[src/rtl/output_write_arbiter_if.sv]
`default_nettype none
// ============================================================================
// Module      : output_write_arbiter_if
// Description : Bundles the two requester handshakes (A = CPU store path,
//               B = debug/loader path) and the registered write triple that
//               feeds the output-device register file.
//   slave  modport : arbiter side (accepts requests, drives write triple)
//   master modport : requester / device-file side
//   Signals: a_/b_ valid, ready, address, value; out_address, out_value,
//            out_is_write, busy, write_count
// Revision    : 1.0  initial release
// ============================================================================
interface output_write_arbiter_if #(
  parameter int ADDR_WIDTH  = 16,
  parameter int DATA_WIDTH  = 32,
  parameter int COUNT_WIDTH = 16
);
  logic                   a_valid;
  logic                   a_ready;
  logic [ADDR_WIDTH-1:0]  a_address;
  logic [DATA_WIDTH-1:0]  a_value;
  logic                   b_valid;
  logic                   b_ready;
  logic [ADDR_WIDTH-1:0]  b_address;
  logic [DATA_WIDTH-1:0]  b_value;
  logic [ADDR_WIDTH-1:0]  out_address;
  logic [DATA_WIDTH-1:0]  out_value;
  logic                   out_is_write;
  logic                   busy;
  logic [COUNT_WIDTH-1:0] write_count;

  modport slave (
    input  a_valid, a_address, a_value,
    input  b_valid, b_address, b_value,
    output a_ready, b_ready,
    output out_address, out_value, out_is_write, busy, write_count
  );

  modport master (
    output a_valid, a_address, a_value,
    output b_valid, b_address, b_value,
    input  a_ready, b_ready,
    input  out_address, out_value, out_is_write, busy, write_count
  );
endinterface
`default_nettype wire

[src/rtl/output_write_arbiter.sv]
`default_nettype none
// ============================================================================
// Module      : output_write_arbiter
// Description : Round-robin sharing of the device register file write port
//               between port A and port B. Each port owns a one-entry holding
//               register; one write is issued per cycle as a registered
//               address/value/is_write triple that the device file samples on
//               the following negedge.
//   clk   : system clock, all state on posedge
//   reset : asynchronous, active-high
//   bus   : output_write_arbiter_if.slave (handshakes + write triple)
// Revision    : 1.0  initial release
// ============================================================================
module output_write_arbiter #(
  parameter int ADDR_WIDTH  = 16,
  parameter int DATA_WIDTH  = 32,
  parameter int COUNT_WIDTH = 16
) (
  input wire logic              clk,
  input wire logic              reset,
  output_write_arbiter_if.slave bus
);

  // Which port received the most recent grant; the other one wins a tie.
  typedef enum logic [0:0] {
    LAST_A = 1'b0,
    LAST_B = 1'b1
  } last_t;

  last_t                  r_last;
  last_t                  w_last_next;

  logic                   r_hold_a_full;
  logic [ADDR_WIDTH-1:0]  r_hold_a_addr;
  logic [DATA_WIDTH-1:0]  r_hold_a_val;
  logic                   r_hold_b_full;
  logic [ADDR_WIDTH-1:0]  r_hold_b_addr;
  logic [DATA_WIDTH-1:0]  r_hold_b_val;

  logic [ADDR_WIDTH-1:0]  r_out_addr;
  logic [DATA_WIDTH-1:0]  r_out_val;
  logic                   r_out_wr;
  logic [COUNT_WIDTH-1:0] r_count;

  logic                   w_grant_a;
  logic                   w_grant_b;
  logic                   w_ready_a;
  logic                   w_ready_b;
  logic                   w_acc_a;
  logic                   w_acc_b;

  // Grant decision and round-robin pointer update.
  always_comb begin
    w_grant_a   = 1'b0;
    w_grant_b   = 1'b0;
    w_last_next = r_last;
    if (r_hold_a_full && r_hold_b_full) begin
      w_grant_a = (r_last == LAST_B);
      w_grant_b = (r_last == LAST_A);
    end else begin
      w_grant_a = r_hold_a_full;
      w_grant_b = r_hold_b_full;
    end
    if (w_grant_a) begin
      w_last_next = LAST_A;
    end else if (w_grant_b) begin
      w_last_next = LAST_B;
    end
  end

  // A hold that drains this cycle can take a new request in the same cycle,
  // which is what allows one port to stream at one write per cycle.
  assign w_ready_a = !r_hold_a_full || w_grant_a;
  assign w_ready_b = !r_hold_b_full || w_grant_b;
  assign w_acc_a   = bus.a_valid && w_ready_a;
  assign w_acc_b   = bus.b_valid && w_ready_b;

  always_ff @(posedge clk or posedge reset) begin
    if (reset) begin
      r_last <= LAST_B;
    end else begin
      r_last <= w_last_next;
    end
  end

  // Holding registers: a refill takes priority over the drain-clear.
  always_ff @(posedge clk or posedge reset) begin
    if (reset) begin
      r_hold_a_full <= 1'b0;
      r_hold_a_addr <= '0;
      r_hold_a_val  <= '0;
      r_hold_b_full <= 1'b0;
      r_hold_b_addr <= '0;
      r_hold_b_val  <= '0;
    end else begin
      if (w_acc_a) begin
        r_hold_a_full <= 1'b1;
        r_hold_a_addr <= bus.a_address;
        r_hold_a_val  <= bus.a_value;
      end else if (w_grant_a) begin
        r_hold_a_full <= 1'b0;
      end
      if (w_acc_b) begin
        r_hold_b_full <= 1'b1;
        r_hold_b_addr <= bus.b_address;
        r_hold_b_val  <= bus.b_value;
      end else if (w_grant_b) begin
        r_hold_b_full <= 1'b0;
      end
    end
  end

  // Registered write triple; address/value hold their last value when idle.
  always_ff @(posedge clk or posedge reset) begin
    if (reset) begin
      r_out_addr <= '0;
      r_out_val  <= '0;
      r_out_wr   <= 1'b0;
      r_count    <= '0;
    end else begin
      r_out_wr <= w_grant_a || w_grant_b;
      if (w_grant_a) begin
        r_out_addr <= r_hold_a_addr;
        r_out_val  <= r_hold_a_val;
        r_count    <= r_count + 1'b1;
      end else if (w_grant_b) begin
        r_out_addr <= r_hold_b_addr;
        r_out_val  <= r_hold_b_val;
        r_count    <= r_count + 1'b1;
      end
    end
  end

  assign bus.a_ready      = w_ready_a;
  assign bus.b_ready      = w_ready_b;
  assign bus.out_address  = r_out_addr;
  assign bus.out_value    = r_out_val;
  assign bus.out_is_write = r_out_wr;
  assign bus.write_count  = r_count;
  assign bus.busy         = r_hold_a_full || r_hold_b_full || r_out_wr;

endmodule
`default_nettype wire

[src/flat_wrapper.sv]
// flat-port wrapper written by rule: the top's interface ports become plain ports
module output_write_arbiter_flat 
#(
  parameter int ADDR_WIDTH  = 16,
  parameter int DATA_WIDTH  = 32,
  parameter int COUNT_WIDTH = 16
)
  (clk, reset, bus_a_valid, bus_a_address, bus_a_value, bus_b_valid, bus_b_address, bus_b_value, bus_a_ready, bus_b_ready, bus_out_address, bus_out_value, bus_out_is_write, bus_busy, bus_write_count);
  output_write_arbiter_if #(.ADDR_WIDTH(ADDR_WIDTH), .DATA_WIDTH(DATA_WIDTH), .COUNT_WIDTH(COUNT_WIDTH)) bus_i ();
  input wire logic clk;
  input wire logic reset;
  input wire logic [$bits(bus_i.a_valid)-1:0] bus_a_valid;
  input wire logic [$bits(bus_i.a_address)-1:0] bus_a_address;
  input wire logic [$bits(bus_i.a_value)-1:0] bus_a_value;
  input wire logic [$bits(bus_i.b_valid)-1:0] bus_b_valid;
  input wire logic [$bits(bus_i.b_address)-1:0] bus_b_address;
  input wire logic [$bits(bus_i.b_value)-1:0] bus_b_value;
  output wire logic [$bits(bus_i.a_ready)-1:0] bus_a_ready;
  output wire logic [$bits(bus_i.b_ready)-1:0] bus_b_ready;
  output wire logic [$bits(bus_i.out_address)-1:0] bus_out_address;
  output wire logic [$bits(bus_i.out_value)-1:0] bus_out_value;
  output wire logic [$bits(bus_i.out_is_write)-1:0] bus_out_is_write;
  output wire logic [$bits(bus_i.busy)-1:0] bus_busy;
  output wire logic [$bits(bus_i.write_count)-1:0] bus_write_count;
  assign bus_i.a_valid = bus_a_valid;
  assign bus_i.a_address = bus_a_address;
  assign bus_i.a_value = bus_a_value;
  assign bus_i.b_valid = bus_b_valid;
  assign bus_i.b_address = bus_b_address;
  assign bus_i.b_value = bus_b_value;
  assign bus_a_ready = bus_i.a_ready;
  assign bus_b_ready = bus_i.b_ready;
  assign bus_out_address = bus_i.out_address;
  assign bus_out_value = bus_i.out_value;
  assign bus_out_is_write = bus_i.out_is_write;
  assign bus_busy = bus_i.busy;
  assign bus_write_count = bus_i.write_count;
  output_write_arbiter #(.ADDR_WIDTH(ADDR_WIDTH), .DATA_WIDTH(DATA_WIDTH), .COUNT_WIDTH(COUNT_WIDTH)) u_core (.clk(clk), .reset(reset), .bus(bus_i));
endmodule
[config.mk]
export PLATFORM = ihp-sg13g2
export DESIGN_NAME = output_write_arbiter_flat
export DESIGN_NICKNAME = d
export VERILOG_FILES = /design/src/rtl/output_write_arbiter_if.sv /design/src/rtl/output_write_arbiter.sv /design/src/flat_wrapper.sv
export SDC_FILE = /design/constraint.sdc
export NUM_CORES = 1
export LEC_CHECK = 0
export ABC_AREA = 1
export BUFFER_PORTS_ARGS = -buffer_cell sg13g2_buf_2
export CORE_MARGIN = 20
export CORE_UTILIZATION = 35
export CTS_CLUSTER_DIAMETER = 100
export DETAILED_ROUTE_END_ITERATION = 6
export MAX_ROUTING_LAYER = Metal4
export PLACE_DENSITY = 0.56
export SYNTH_ARGS = -nofsm -noshare
export SYNTH_HDL_FRONTEND = slang
export SYNTH_SLANG_ARGS = --single-unit
[constraint.sdc]
create_clock -name clk -period 4 [get_ports clk]
set_input_delay 0.8 -clock clk [delete_from_list [all_inputs] [get_ports clk]]
set_output_delay 0.8 -clock clk [all_outputs]
set_load 0.01 [all_outputs]
[ihp-sg13g2_excerpts/config.mk]
# From ihp-sg13g2/config.mk (excerpt)
# The design's config.mk overrides what is set with ?=.
export DONT_USE_CELLS += \
sg13g2_lgcp_1 \
sg13g2_sighold \
sg13g2_slgcp_1 \
sg13g2_dfrbp_2
export MIN_ROUTING_LAYER    ?= Metal2
export MAX_ROUTING_LAYER    ?= Metal5
[ihp-sg13g2_excerpts/tech.lef]
# From ihp-sg13g2/lef/sg13g2_tech.lef (excerpt)
LAYER Metal1
  TYPE ROUTING ;
  DIRECTION HORIZONTAL ;
  PITCH 0.42 ;
  WIDTH 0.16 ;
END Metal1
LAYER Metal2
  TYPE ROUTING ;
  DIRECTION VERTICAL ;
  PITCH 0.48 ;
  WIDTH 0.20 ;
END Metal2
LAYER Metal3
  TYPE ROUTING ;
  DIRECTION HORIZONTAL ;
  PITCH 0.42 ;
  WIDTH 0.20 ;
END Metal3
LAYER Metal4
  TYPE ROUTING ;
  DIRECTION VERTICAL ;
  PITCH 0.48 ;
  WIDTH 0.20 ;
END Metal4
LAYER Metal5
  TYPE ROUTING ;
  DIRECTION HORIZONTAL ;
  PITCH 0.42 ;
  WIDTH 0.20 ;
END Metal5
# From ihp-sg13g2/lef/sg13g2_stdcell.lef (excerpt)
SITE CoreSite
  CLASS CORE ;
  SIZE 0.48 BY 3.78 ;
END CoreSite
[ihp-sg13g2_excerpts/setRC.tcl]
# From ihp-sg13g2/setRC.tcl (excerpt)
# kohm/um and pF/um, for estimates until the routed wires are extracted.
set_layer_rc -layer Metal2 -resistance 2.53519E-03 -capacitance 1.69121E-04
set_layer_rc -layer Metal3 -resistance 1.54329E-03 -capacitance 1.82832E-04
set_layer_rc -layer Metal4 -resistance 6.31424E-04 -capacitance 1.66454E-04
set_layer_rc -layer Metal5 -resistance 6.84051E-04 -capacitance 8.57431E-05
set_wire_rc -signal -resistance 2.07259E-03 -capacitance 1.73072E-04
set_wire_rc -clock -resistance 2.48603E-03 -capacitance 1.44812E-04
[ihp-sg13g2_excerpts/cells.lib]
/* An excerpt, not the whole library; the values are those that the flow read. It holds, for a
   selection of cell families, the type with the most instances after synthesis of the first run.
   Some cells of the worst setup path after layout of the first run are included. Delay tables are
   given for some arcs of that path, cut to the rows and columns near its slews and loads. Further
   tables are examples, with their first few index points only. Other cells, attributes and tables
   are omitted. */
/* ihp-sg13g2/lib/sg13g2_stdcell_typ_1p20V_25C.lib */
library (sg13g2_stdcell_typ_1p20V_25C) {
  delay_model : table_lookup;
  capacitive_load_unit (1,pf);
  leakage_power_unit : "1pW";
  time_unit : "1ns";
  voltage_unit : "1V";
  nom_temperature : 25;
  nom_voltage : 1.2;
  operating_conditions (sg13g2_stdcell_typ_1p20V_25C) {
    process : 1;
    temperature : 25;
    voltage : 1.2;
  }
  lu_table_template (TIMING_DELAY_7x7ds1) {
    variable_1 : input_net_transition;
    variable_2 : total_output_net_capacitance;
  }
  power_lut_template (passive_POWER_7x1ds1) {
    variable_1 : input_transition_time;
  }
  cell (sg13g2_buf_1) {
    area : 7.2576;
    cell_leakage_power : 110.317;
    pin (X) {
      direction : "output";
      function : "A";
    }
    pin (A) {
      direction : "input";
      capacitance : 0.00226339;
    }
  }
  cell (sg13g2_buf_2) {
    area : 9.072;
    pin (X) {
      direction : "output";
      function : "A";
      timing () {
        related_pin : "A";
        timing_sense : positive_unate;
        timing_type : combinational;
        cell_fall (TIMING_DELAY_7x7ds1) {
          index_1 ("0.0186, 0.0966, 0.174");
          index_2 ("0.001, 0.0468, 0.078");
          values ( \
            "0.0610477, 0.122568, 0.157706", \
            "0.0973287, 0.160149, 0.195372", \
            "0.121182, 0.185907, 0.221283" \
          );
        }
      }
    }
    pin (A) {
      direction : "input";
      capacitance : 0.00261926;
    }
  }
  cell (sg13g2_dfrbpq_1) {
    area : 48.9888;
    cell_leakage_power : 510.516;
    pin (Q) {
      direction : "output";
      function : "IQ";
      timing () {
        related_pin : "CLK";
        timing_sense : non_unate;
        timing_type : rising_edge;
        cell_fall (TIMING_DELAY_7x7ds1) {
          index_1 ("0.0186, 0.0966");
          index_2 ("0.001, 0.0234, 0.039");
          values ( \
            "0.154285, 0.209118, 0.243731", \
            "0.191894, 0.246853, 0.281603" \
          );
        }
      }
    }
    pin (CLK) {
      direction : "input";
      capacitance : 0.00276968;
      internal_power () {
        rise_power (passive_POWER_7x1ds1) {
          index_1 ("0.0186, 0.0966");
          values ( \
            "0.0110468, 0.0106605" \
          );
        }
      }
    }
    pin (D) {
      direction : "input";
      capacitance : 0.00141962;
    }
    pin (RESET_B) {
      direction : "input";
      capacitance : 0.00508666;
    }
    ff (IQ,IQN) {
      clear : "RESET_B'";
      clocked_on : "CLK";
      next_state : "D";
    }
  }
  cell (sg13g2_inv_1) {
    area : 5.4432;
    cell_leakage_power : 63.0032;
    pin (Y) {
      direction : "output";
      function : "!(A)";
    }
    pin (A) {
      direction : "input";
      capacitance : 0.00286745;
    }
  }
  cell (sg13g2_mux2_1) {
    area : 18.144;
    cell_leakage_power : 246.339;
    pin (X) {
      direction : "output";
      function : "(!S*A0)+(S*A1)";
    }
    pin (A0) {
      direction : "input";
      capacitance : 0.00278055;
    }
    pin (A1) {
      direction : "input";
      capacitance : 0.00288461;
    }
    pin (S) {
      direction : "input";
      capacitance : 0.00505031;
    }
  }
  cell (sg13g2_nand2_1) {
    area : 7.2576;
    cell_leakage_power : 81.2456;
    pin (Y) {
      direction : "output";
      function : "!(A*B)";
    }
    pin (A) {
      direction : "input";
      capacitance : 0.00288593;
    }
    pin (B) {
      direction : "input";
      capacitance : 0.00297812;
    }
  }
  cell (sg13g2_nand2b_1) {
    area : 9.072;
    pin (Y) {
      direction : "output";
      function : "!(!A_N*B)";
      timing () {
        related_pin : "B";
        timing_sense : negative_unate;
        timing_type : combinational;
        cell_fall (TIMING_DELAY_7x7ds1) {
          index_1 ("0.0966, 0.174, 0.3294");
          index_2 ("0.001, 0.0234");
          values ( \
            "0.0611691, 0.167966", \
            "0.0754259, 0.198831", \
            "0.0940075, 0.24977" \
          );
        }
      }
    }
    pin (A_N) {
      direction : "input";
      capacitance : 0.00224218;
    }
    pin (B) {
      direction : "input";
      capacitance : 0.00302537;
    }
  }
  cell (sg13g2_nor2_2) {
    area : 10.8864;
    pin (Y) {
      direction : "output";
      function : "!(A+B)";
      timing () {
        related_pin : "A";
        timing_sense : negative_unate;
        timing_type : combinational;
        cell_rise (TIMING_DELAY_7x7ds1) {
          index_1 ("0.0186, 0.0966, 0.174");
          index_2 ("0.039, 0.0648, 0.108");
          values ( \
            "0.15156, 0.226241, 0.351065", \
            "0.183051, 0.258155, 0.383367", \
            "0.209575, 0.286174, 0.411712" \
          );
        }
      }
    }
    pin (A) {
      direction : "input";
      capacitance : 0.00580332;
    }
    pin (B) {
      direction : "input";
      capacitance : 0.00560432;
    }
  }
}
; The excerpt's cells in the synthesized netlist of the first run
[synth_cell_usage]
columns = cell_type, n, area_um2
row1 = dfrbpq_1, 164, 8034.2
row2 = nand2_1, 110, 798.3
row3 = mux2_1, 96, 1741.8
row4 = buf_1, 15, 108.9
row5 = inv_1, 14, 76.2
row6 = buf_2, 11, 99.8
row7 = nor2_2, 2, 21.8
row8 = nand2b_1, 2, 18.1
row9 = other types (14), 138, 1351.7
row10 = total, 552, 12250.8

; Cell delays on the worst setup path of the routed design of the first run
; Extracted parasitics: loads include the wires, and delays are computed at the effective capacitance, not at the whole load.
[layout_path_start]
kind = register to output
launch_clock_arrival_ns = 0.3815
[layout_path_arcs]
columns = cell_type, arc, edges, wire_delay_in_ns, input_slew_ns, fanout, load_pF, arc_delay_ns, out_arrival_ns
row1 = dfrbpq_1, CLK -> Q, rise -> fall, 0.0000, 0.0272, 3, 0.0150, 0.1926, 0.5741
row2 = nor2_2, A -> Y, fall -> rise, 0.0002, 0.0541, 8, 0.0633, 0.2352, 0.8095
row3 = nand2b_1, B -> Y, rise -> fall, 0.0023, 0.2718, 1, 0.0069, 0.1252, 0.9369
row4 = buf_2, A -> X, fall -> fall, 0.0001, 0.0803, 1, 0.0179, 0.1126, 1.0496
[layout_path_end]
t_arrival_ns = 1.0499
required_ns = 3.2000
setup_slack_ns = 2.1501

==> results of run 1 <==
==> cell type report <==
type	count	area [sq um]
inverter	14	76.20
clock inverter	4	21.77
timing repair buffer	237	2023
clock buffer	49	1504
sequential	164	8034
fill	1973	18380
multi-input combinational	343	3841
==> how the worst max path moves through the flow <==
stage                         startpoint                   endpoint  slack, ns
global route        u_core.r_hold_b_full                   bus_busy       1.95
floorplan                          reset  u_core.bus.out_address[0]       0.20
global placement                   reset    u_core.r_hold_b_addr[4]       1.98
CTS                 u_core.r_hold_a_full                   bus_busy       2.09
detailed placement                 reset    u_core.r_hold_b_addr[4]       1.92
finish              u_core.r_hold_b_full                   bus_busy       2.15
==> through the flow <==
step	utilization, %	instances	hold slack (ns)	total power, uW	setup WS, ns
after floorplan	-	552	0.2845	3808	0.2024
after global placement	41.25	758	0.2839	4281	1.980
after detailed placement	41.25	758	0.2890	4300	1.924
after CTS	45.75	811	0.2937	6039	2.086
after global routing	45.75	811	0.2936	6270	1.948
final	45.75	811	0.2913	5984	2.150
==> power breakdown <==
part           total (uW)  internal [uW]  switching [uW]
logic                1110            531             578
registers            3150           2950             199
clock network        1730           1190             536
total                5980           4670            1310
==> registers in the layout, indices dropped and copies added (netlist names) <==
register,flops
u_core.bus.out_address,16
u_core.bus.out_is_write,1
u_core.bus.out_value,32
u_core.bus.write_count,16
u_core.r_hold_a_addr,16
u_core.r_hold_a_full,1
u_core.r_hold_a_val,32
u_core.r_hold_b_addr,16
u_core.r_hold_b_full,1
u_core.r_hold_b_val,32
u_core.r_last,1
==> worst max-delay path: stages, from the launching register on <==
cell and delay (ns):
dfrbpq_1 0.19, nor2_2 0.24, nand2b_1 0.13, buf_2 0.11
==> cells in the mapped netlist <==
| cell type | number |
|---|---|
| dfrbpq_1 | 164 |
| nand2_1 | 110 |
| nand3_1 | 103 |
| mux2_1 | 96 |
| buf_1 | 15 |
| inv_1 | 14 |
| buf_2 | 11 |
| nor2_1 | 8 |
| xnor2_1 | 7 |
| a21oi_1 | 4 |
| buf_4 | 3 |
| buf_8 | 2 |
| nand2_2 | 2 |
| nand2b_1 | 2 |
| nor2_2 | 2 |
| nor2b_1 | 2 |
| xor2_1 | 2 |
| and2_1 | 1 |
| and3_1 | 1 |
| nand4_1 | 1 |
| nor2b_2 | 1 |
| nor3_2 | 1 |
==> metal layers <==
layer	up-vias	routed length, microns
Metal1	2526	-
Metal2	2175	13670
Metal3	34	12200
Metal4	0	272
Metal5	-	0
==> cell families after synthesis <==
| kind of cell | after synthesis | share of synthesized area, % |
|---|---|---|
| mux | 96 | 14.22 |
| flops | 164 | 65.58 |
| compound gates | 4 | 0.2962 |
| buf+inv | 45 | 3.066 |
| xor+xnor | 9 | 1.066 |
| simple gates | 234 | 15.77 |
==> cell usage in the layout, fill, tap and decap left out, drive strengths merged <==
cell type	n
buf	286
xnor2	7
nand2b	2
and2	1
nor2b	3
mux2	96
a21oi	4
xor2	2
dfrbpq	164
nand4	1
nor2	10
inv	18
nand2	112
and3	1
nand3	103
nor3	1
==> flow_summary_export.csv, run 1 <==
group,metric,value,unit
cells_and_area,antenna_cells,0,
synthesis,syn_avg_cell_area,22.19,sq um
place,gp_congestion,0.6694,
synthesis,yosysSeqAreaShare,65.58,%
clock_tree,cts_tree,"built",
route,dr_total_vias,4735,
clock_tree,hold_buffers,0,
timing,period_minus_slack,1.850,ns
critical_path,crit_required,3.20,ns
route,drtAntennaViolNets,0,
die,num_tap_cells,0,
die,die_area,51570,sq um
synthesis,yosys_warnings,1,
timing,timing.fmax,540.6,MHz
global_route,metal2_usage,16.29,%
global_route,grt_pass1_wl,39690,microns
global_route,globalRoute.totalOverflow,0,
critical_path,rrSetupSlack,2.35,ns
route,firstDrtPassIters,4,
run,cap_violations,0,
critical_path,worstReg2RegEnd,"u_core.r_hold_b_val[3]",
clock_tree,numCtsBuffers,49,
timing,timing.final.crit_share,46.25,%
power_and_ir_drop,vdd_drop_max,3.460,mV
route,wire_per_inst,32.23,microns
die,die_h,227.1,microns
hold_path,hold_end,"u_core.bus.write_count[9]",
critical_path,startpoint_type,"flip-flop",
power_and_ir_drop,cellPowerDensity,386.1,nW/um^2
hold_path,min_path_cells,1,
cells_and_area,final_nets,909,
critical_path,crit_arrival,1.05,ns
clock_tree,ctsResizeCount,0,
die,coreArea,33880,sq um
synthesis,synth_top_cells_by_area,"dfrbpq_1 66%, mux2_1 14%, nand3_1 7.6%",
critical_path,critical_path_class,"flip-flop to output pin",
die,rows,48,
place,place_area,13970,sq um
timing,worst_pin_slew,0.3051,ns
synthesis,ys_ff_latch,164,
clock_tree,h-tree-depth,5,
synthesis,synth_area_leader_cell,"dfrbpq_1",
run_status,failed_checks,"fanout limit",
die,io-pin-count,168,
synthesis,synth_nets,652,
synthesis,synth_cells,552,
timing,finalSetupViolCount,0,
critical_path,r2r_cells,7,
cells_and_area,fin_area,15500,sq um
clock_tree,insertion_delay,0.38,ns
critical_path,critical_path.endpoint_type,"output pin",
cells_and_area,syn_to_final_growth,26.53,%
place,io_buffers,167,
timing,fin_skew,0.02645,ns
clock_tree,post_cts.repair.setup_buffers,0,
global_route,grt_max_degree,17,
timing,slew_headroom,87.83,%
timing,rsz0062_at_grt,"false",
global_route,globalRoutemetal3Util,11.58,%
timing,hold_violations,0,
timing,fin_setup_tns,0,ns
timing,drv_fanout,1,
route,initialDrtViolationCount,146,
critical_path,cp_max_fo,8,
global_route,first_global_vias,5447,
route,drc,0,
die,start_util,36.16,%
timing,slew_violations,0,
global_route,grt_usage,9.488,%
hold_path,min_path_type,"flip-flop to flip-flop",
clock_tree,clockBufferDepth,3,
global_route,antenna_found_initial,0,
critical_path,worstReg2RegStart,"u_core.r_last",
cells_and_area,drive_above_1_share,27.37,%
clock_tree,cts_root_buffer,"buf_8",
place,dp_hpwl,20350,microns
hold_path,min_from,"u_core.bus.write_count[9]",
clock_tree,clk_pin_slew_worst_paths,0.03,ns
synthesis,mappedNetlistArea,12250,sq um
route,viasPerCell,5.838,
synthesis,synth_top_cell_area_share,65.58,%
power_and_ir_drop,power.static_leakage,1.259,uW
clock_tree,clkSinkCount,164,
die,die_w,227.1,microns
global_route,metal4_usage,0,%
synthesis,yosysUniqueCellTypes,22,
route,wirelength,26140,microns
run_status,status,"complete, but fails checks",
global_route,top_usage_layer,"Metal2",
Power figures use the tool's default switching activity.
==> inputs of run 2 (changes only) <==
--- a/config.mk
+++ b/config.mk
@@ -12,7 +12,7 @@
 export CTS_CLUSTER_DIAMETER = 100
 export DETAILED_ROUTE_END_ITERATION = 6
 export MAX_ROUTING_LAYER = Metal4
-export PLACE_DENSITY = 0.56
+export PLACE_DENSITY = 0.54
 export SYNTH_ARGS = -nofsm -noshare
 export SYNTH_HDL_FRONTEND = slang
 export SYNTH_SLANG_ARGS = --single-unit
==> constraint.sdc (replaced) <==
create_clock -name clk -period 1.8 [get_ports clk]
set_input_delay 0.36 -clock clk [delete_from_list [all_inputs] [get_ports clk]]
set_output_delay 0.36 -clock clk [all_outputs]
set_load 0.01 [all_outputs]
==> run 2 against run 1 <==
Effect of this change:
- the flow still finishes with violations (fanout limit)
- first-iteration DRC count shrank 29%
- critical path depth grew 1
- clock power grew 120%
- sequential power grew 120%
- via count shrank 0.15%
- clock skew shrank 0.0064 ns
- register-to-register slack lost 1.9 ns
- sequential share of layout area shrank 0.50 points
- cell area grew 0.97%
- worst setup slack lost 1.7 ns
- largest cell class unchanged
- largest power group unchanged
==> flow_summary_export.csv, run 2 (same netlist as run 1, synthesis figures left out) <==
group,metric,value,unit
power_and_ir_drop,power.static_leakage,1.254,uW
clock_tree,ctsResizeCount,0,
timing,timing.final.crit_share,77.29,%
timing,slew_headroom,89.11,%
global_route,grt_usage,9.733,%
timing,drv_fanout,1,
route,drc,0,
clock_tree,clkSinkCount,164,
clock_tree,insertion_delay,0.38,ns
route,viasPerCell,5.752,
hold_path,min_path_type,"input port to flip-flop",
cells_and_area,syn_to_final_growth,27.75,%
critical_path,critical_path_class,"flip-flop to output pin",
route,dr_total_vias,4728,
place,io_buffers,167,
critical_path,r2r_cells,7,
critical_path,crit_required,1.44,ns
power_and_ir_drop,power,13370,uW
route,drtAntennaViolNets,0,
clock_tree,h-tree-depth,5,
critical_path,startpoint_type,"flip-flop",
die,die_h,227.1,microns
place,dp_hpwl,21020,microns
route,wire_per_inst,32.68,microns
cells_and_area,final_common_cell,"buf_2",
hold_path,hold_end,"u_core.r_hold_a_val[2]",
timing,fin_setup_tns,0,ns
global_route,grt_pass1_wl,40510,microns
clock_tree,cts_root_buffer,"buf_8",
die,die_w,227.1,microns
route,firstDrtPassIters,4,
die,die_area,51570,sq um
route,wirelength,26860,microns
global_route,globalRoute.totalOverflow,0,
critical_path,path_delay_family,"buffers and inverters",
critical_path,rrSetupSlack,0.50,ns
global_route,grt_max_degree,17,
clock_tree,cts_tree,"built",
clock_tree,numCtsBuffers,49,
timing,rsz0062_at_grt,"false",
hold_path,min_path_cells,2,
clock_tree,post_cts.repair.setup_buffers,0,
die,rows,48,
die,num_tap_cells,0,
global_route,first_global_vias,5499,
cells_and_area,nFillCells,1970,
critical_path,cpMaxStageDelayCell,"dfrbpq_1",
critical_path,worstReg2RegEnd,"u_core.bus.out_value[14]",
cells_and_area,drive_above_1_share,28.22,%
route,initialDrtViolationCount,103,
die,coreArea,33880,sq um
power_and_ir_drop,cellPowerDensity,854.5,nW/um^2
clock_tree,clockBufferDepth,3,
timing,fin_skew,0.02003,ns
run,cap_violations,0,
timing,period_minus_slack,1.391,ns
die,start_util,36.16,%
cells_and_area,antenna_cells,0,
critical_path,timing.critical_path.buf_inv,2,
clock_tree,hold_buffers,0,
run_status,failed_checks,"fanout limit",
critical_path,critical_path.endpoint_type,"output pin",
hold_path,min_from,"bus_a_value[2]",
timing,timing.fmax,718.8,MHz
die,io-pin-count,168,
timing,finalSetupViolCount,0,
run_status,status,"complete, but fails checks",
clock_tree,clk_pin_slew_worst_paths,0.03,ns
timing,hold_violations,0,
cells_and_area,mostFrequentLayoutCells,"172 x buf_2, 164 x dfrbpq_1, 110 x nand2_1",
critical_path,crit_arrival,1.03,ns
critical_path,cpPeakStageDelay,0.20,ns
place,place_area,14130,sq um
timing,slew_violations,0,
timing,worst_pin_slew,0.2730,ns
cells_and_area,fin_area,15650,sq um
place,gp_congestion,0.6845,
timing,holdWs,0.1706,ns
cells_and_area,utilization,46.20,%
critical_path,worstPathCellList,"nor2_2 -> buf_1 -> nand2b_1 -> buf_2",
global_route,antenna_found_initial,0,
cells_and_area,final_nets,920,
power_and_ir_drop,vdd_drop_max,10.09,mV
critical_path,worstReg2RegStart,"u_core.r_hold_b_full",
critical_path,cp_max_fo,7,
[run 2: power breakdown]
group | total (uW) | switching (uW) | internal [uW]
registers | 7030 | 469 | 6560
logic | 2490 | 1280 | 1220
clock network | 3850 | 1210 | 2640
total | 13400 | 2960 | 10400
[run 2: worst max path at each step]
| stage | from | end | cells past startpoint | slack, ns |
|---|---|---|---|---|
| global route | u_core.r_hold_a_full | bus_busy | 4 | 0.29 |
| finish | u_core.r_hold_b_full | bus_busy | 4 | 0.41 |
| global placement | u_core.r_hold_b_full | u_core.bus.out_value[5] | 7 | 0.52 |
| floorplan | reset | u_core.bus.out_address[0] | 1 | 0.52 |
| detailed placement | u_core.r_hold_b_full | u_core.bus.out_value[10] | 7 | 0.45 |
| CTS | u_core.r_hold_b_full | bus_busy | 4 | 0.37 |
[run 2: area by class of cell]
| type | count | area [sq um] | share of cell area [%] |
|---|---|---|---|
| Multi-Input combinational cell | 343 | 3841 | 24.54 |
| Sequential cell | 164 | 8034 | 51.33 |
| Clock inverter | 4 | 21.77 | 0.1391 |
| Timing Repair Buffer | 248 | 2168 | 13.85 |
| Inverter | 14 | 81.65 | 0.5217 |
| Clock buffer | 49 | 1504 | 9.611 |
[run 2: worst reg2reg max path, stage delays in order, from the launching register on]
cell	delay, ns
dfrbpq_1	0.20
nor2_2	0.10
buf_1	0.17
buf_1	0.21
buf_1	0.20
buf_1	0.19
nand2_1	0.08
nand3_1	0.05
[run 2: routing by layer]
layer | up-vias | track usage (%) | wire length (microns)
Metal1 | 2544 | - | -
Metal2 | 2165 | 16.57 | 14110
Metal3 | 19 | 11.98 | 12660
Metal4 | 0 | 0 | 91
Metal5 | - | - | 0
[run 2: through the flow]
stage	setup WS, ns	cells
after floorplan	0.5154	552
after global placement	0.5196	769
after detailed placement	0.4509	769
after CTS	0.3740	822
after global routing	0.2942	822
final	0.4088	822
==> inputs of run 3 (changes only) <==
==> constraint.sdc (replaced) <==
create_clock -name clk -period 1.4 [get_ports clk]
set_input_delay 0.28 -clock clk [delete_from_list [all_inputs] [get_ports clk]]
set_output_delay 0.28 -clock clk [all_outputs]
set_load 0.01 [all_outputs]
==> run 3 against run 2 <==
Effect of this change:
- the run still ends with fanout limit unresolved
- non-clock buffer count grew 7
- routed wire length decreased by 0.54%
- core utilization is 0.49 points higher
- via count barely moved
- first-iteration DRC count increased by 2.9%
- clock skew fell by 0.015 ns
- flip-flop and latch count did not move
- combinational power increased by 32%
- clock-buffer cell count unchanged
- global-route usage is 0.057 points lower
- register-to-register slack lost 0.31 ns
- largest power group unchanged
- highest routed layer unchanged
==> flow_summary_export.csv, run 3 (same netlist as run 1, synthesis figures left out) <==
group,metric,value,unit
place,pre_cts_ws,0.2019,ns
die,rows,48,
power_and_ir_drop,p_comb_share,19.1,%
critical_path,worstPathCellList,"nor2_2 -> buf_4 -> nand2b_1 -> buf_2",
die,die_area,51570,sq um
power_and_ir_drop,power.static_leakage,1.243,uW
cells_and_area,final_nets,927,
route,initialDrtViolationCount,106,
die,die_h,227.1,microns
clock_tree,clkSinkCount,164,
power_and_ir_drop,power.internal,13460,uW
power_and_ir_drop,switching_share,21.80,%
critical_path,cpPeakStageDelay,0.20,ns
die,coreArea,33880,sq um
route,metal4RoutedLength,81,microns
critical_path,cp_max_fo,7,
critical_path,cpMaxStageDelayCell,"dfrbpq_1",
route,drt-metal2-wl,13880,microns
timing,timing.final.crit_share,88.41,%
global_route,grt_pass1_wl,40330,microns
power_and_ir_drop,vdd_drop_max,23.93,mV
timing,fin_setup_tns,0,ns
route,dr_wl_metal3,12760,microns
global_route,grt_usage,9.676,%
route,wire_per_inst,32.23,microns
place,gp_congestion,0.6810,
critical_path,timing.critical_path.buf_inv,2,
die,io-pin-count,168,
global_route,grt_max_degree,17,
run_status,status,"complete, but fails checks",
timing,period_minus_slack,1.238,ns
route,drtAntennaViolNets,0,
clock_tree,h-tree-depth,5,
critical_path,crit_required,1.12,ns
cells_and_area,syn_to_final_growth,29.12,%
critical_path,startpoint_type,"flip-flop",
die,die_w,227.1,microns
timing,slew_headroom,90.52,%
place,place_area,14260,sq um
cells_and_area,nFillCells,1974,
timing,drv_fanout,1,
clock_tree,clockBufferDepth,3,
timing,finalSetupViolCount,0,
timing,worst_pin_slew,0.2376,ns
clock_tree,insertion_delay,0.37,ns
cells_and_area,antenna_cells,0,
die,start_util,36.16,%
clock_tree,cts_root_buffer,"buf_8",
power_and_ir_drop,p_seq_share,52.4,%
critical_path,crit_arrival,0.96,ns
critical_path,critical_path_class,"flip-flop to output pin",
run_status,failed_checks,"fanout limit",
route,viasPerCell,5.707,
route,wirelength,26720,microns
cells_and_area,drive_above_1_share,30.16,%
clock_tree,cts_tree,"built",
place,io_buffers,167,
route,drc,0,
timing,setup_ws,0.1623,ns
global_route,antenna_found_initial,0,
cells_and_area,mostFrequentLayoutCells,"183 x buf_2, 164 x dfrbpq_1, 110 x nand2_1",
cells_and_area,final_common_cell,"buf_2",
cells_and_area,fin_area,15820,sq um
timing,slew_violations,0,
clock_tree,numCtsBuffers,49,
timing,hold_violations,0,
critical_path,path_delay_family,"buffers and inverters",
power_and_ir_drop,switchingPower,3753,uW
power_and_ir_drop,p_clk_share,28.5,%
critical_path,critical_path.endpoint_type,"output pin",
global_route,globalRoute.totalOverflow,0,
timing,rsz0062_at_grt,"false",
hold_path,min_path_type,"input port to flip-flop",
place,dp_hpwl,21100,microns
route,firstDrtPassIters,4,
route,dr_total_vias,4731,
power_and_ir_drop,cellPowerDensity,1088,nW/um^2
timing,fin_skew,0.004647,ns
global_route,first_global_vias,5531,
timing,timing.fmax,807.9,MHz
die,num_tap_cells,0,
run,cap_violations,0,
clock_tree,clk_pin_slew_worst_paths,0.03,ns
==> run 3: what timing repair did <==
action / 4_1_cts / 5_1_grt
gates resized for setup: 1 / 0
hold buffers: 0 / 0
setup endpoints to repair: 1 / 1
cloned: 0 / 0
setup buffers: 1 / 1
pin swaps: 1 / 1
==> run 3: worst paths after layout <==
kind,slack [ns],depth (start not counted),to,start
min,0.11,2,u_core.r_hold_b_val[22],bus_b_value[22]
max in group asynchronous,0.70,4,u_core.bus.write_count[1],reset
min in group asynchronous,0.29,3,u_core.r_hold_b_val[3],reset
min reg2reg,0.30,1,u_core.bus.write_count[0],u_core.bus.write_count[0]
max,0.16,4,bus_busy,u_core.r_hold_a_full
max reg2reg,0.19,7,u_core.r_hold_a_addr[4],u_core.r_hold_b_full
==> run 3: through the flow <==
stage	power, uW	cells	hold WS (ns)	utilization (%)
6_report	17220	829	0.1055	46.69
3_3_place_gp	12370	773	0.2882	42.06
4_1_cts	17410	828	0.07874	46.62
5_1_grt	18040	829	0.07694	46.69
2_1_floorplan	10820	552	0.2845	-
3_5_place_dp	12430	774	0.2917	42.08
==> run 3: layout make-up <==
cell class / instances / area, sq um / share of cell area [%]
Sequential cell: 164 / 8034 / 50.79
Multi-Input combinational cell: 343 / 3841 / 24.28
Timing Repair Buffer: 255 / 2335 / 14.76
Clock buffer: 49 / 1504 / 9.509
Inverter: 14 / 81.65 / 0.5162
Clock inverter: 4 / 21.77 / 0.1376
==> run 3: power by group through the flow <==
stage	Combinational (uW)	Clock [uW]	Sequential, uW
after floorplan	1770	0	9050
after global routing	3700	5190	9150
final	3290	4910	9020
after global placement	3320	0	9050
after CTS	3390	4980	9030
after detailed placement	3360	0	9070
==> run 3: routing by layer <==
layer	vias to the layer above	share of wire [%]	track usage (%)
Metal5	-	0	-
Metal4	0	0.30	0
Metal3	16	48	12.15
Metal2	2145	52	16.17
Metal1	2570	-	-
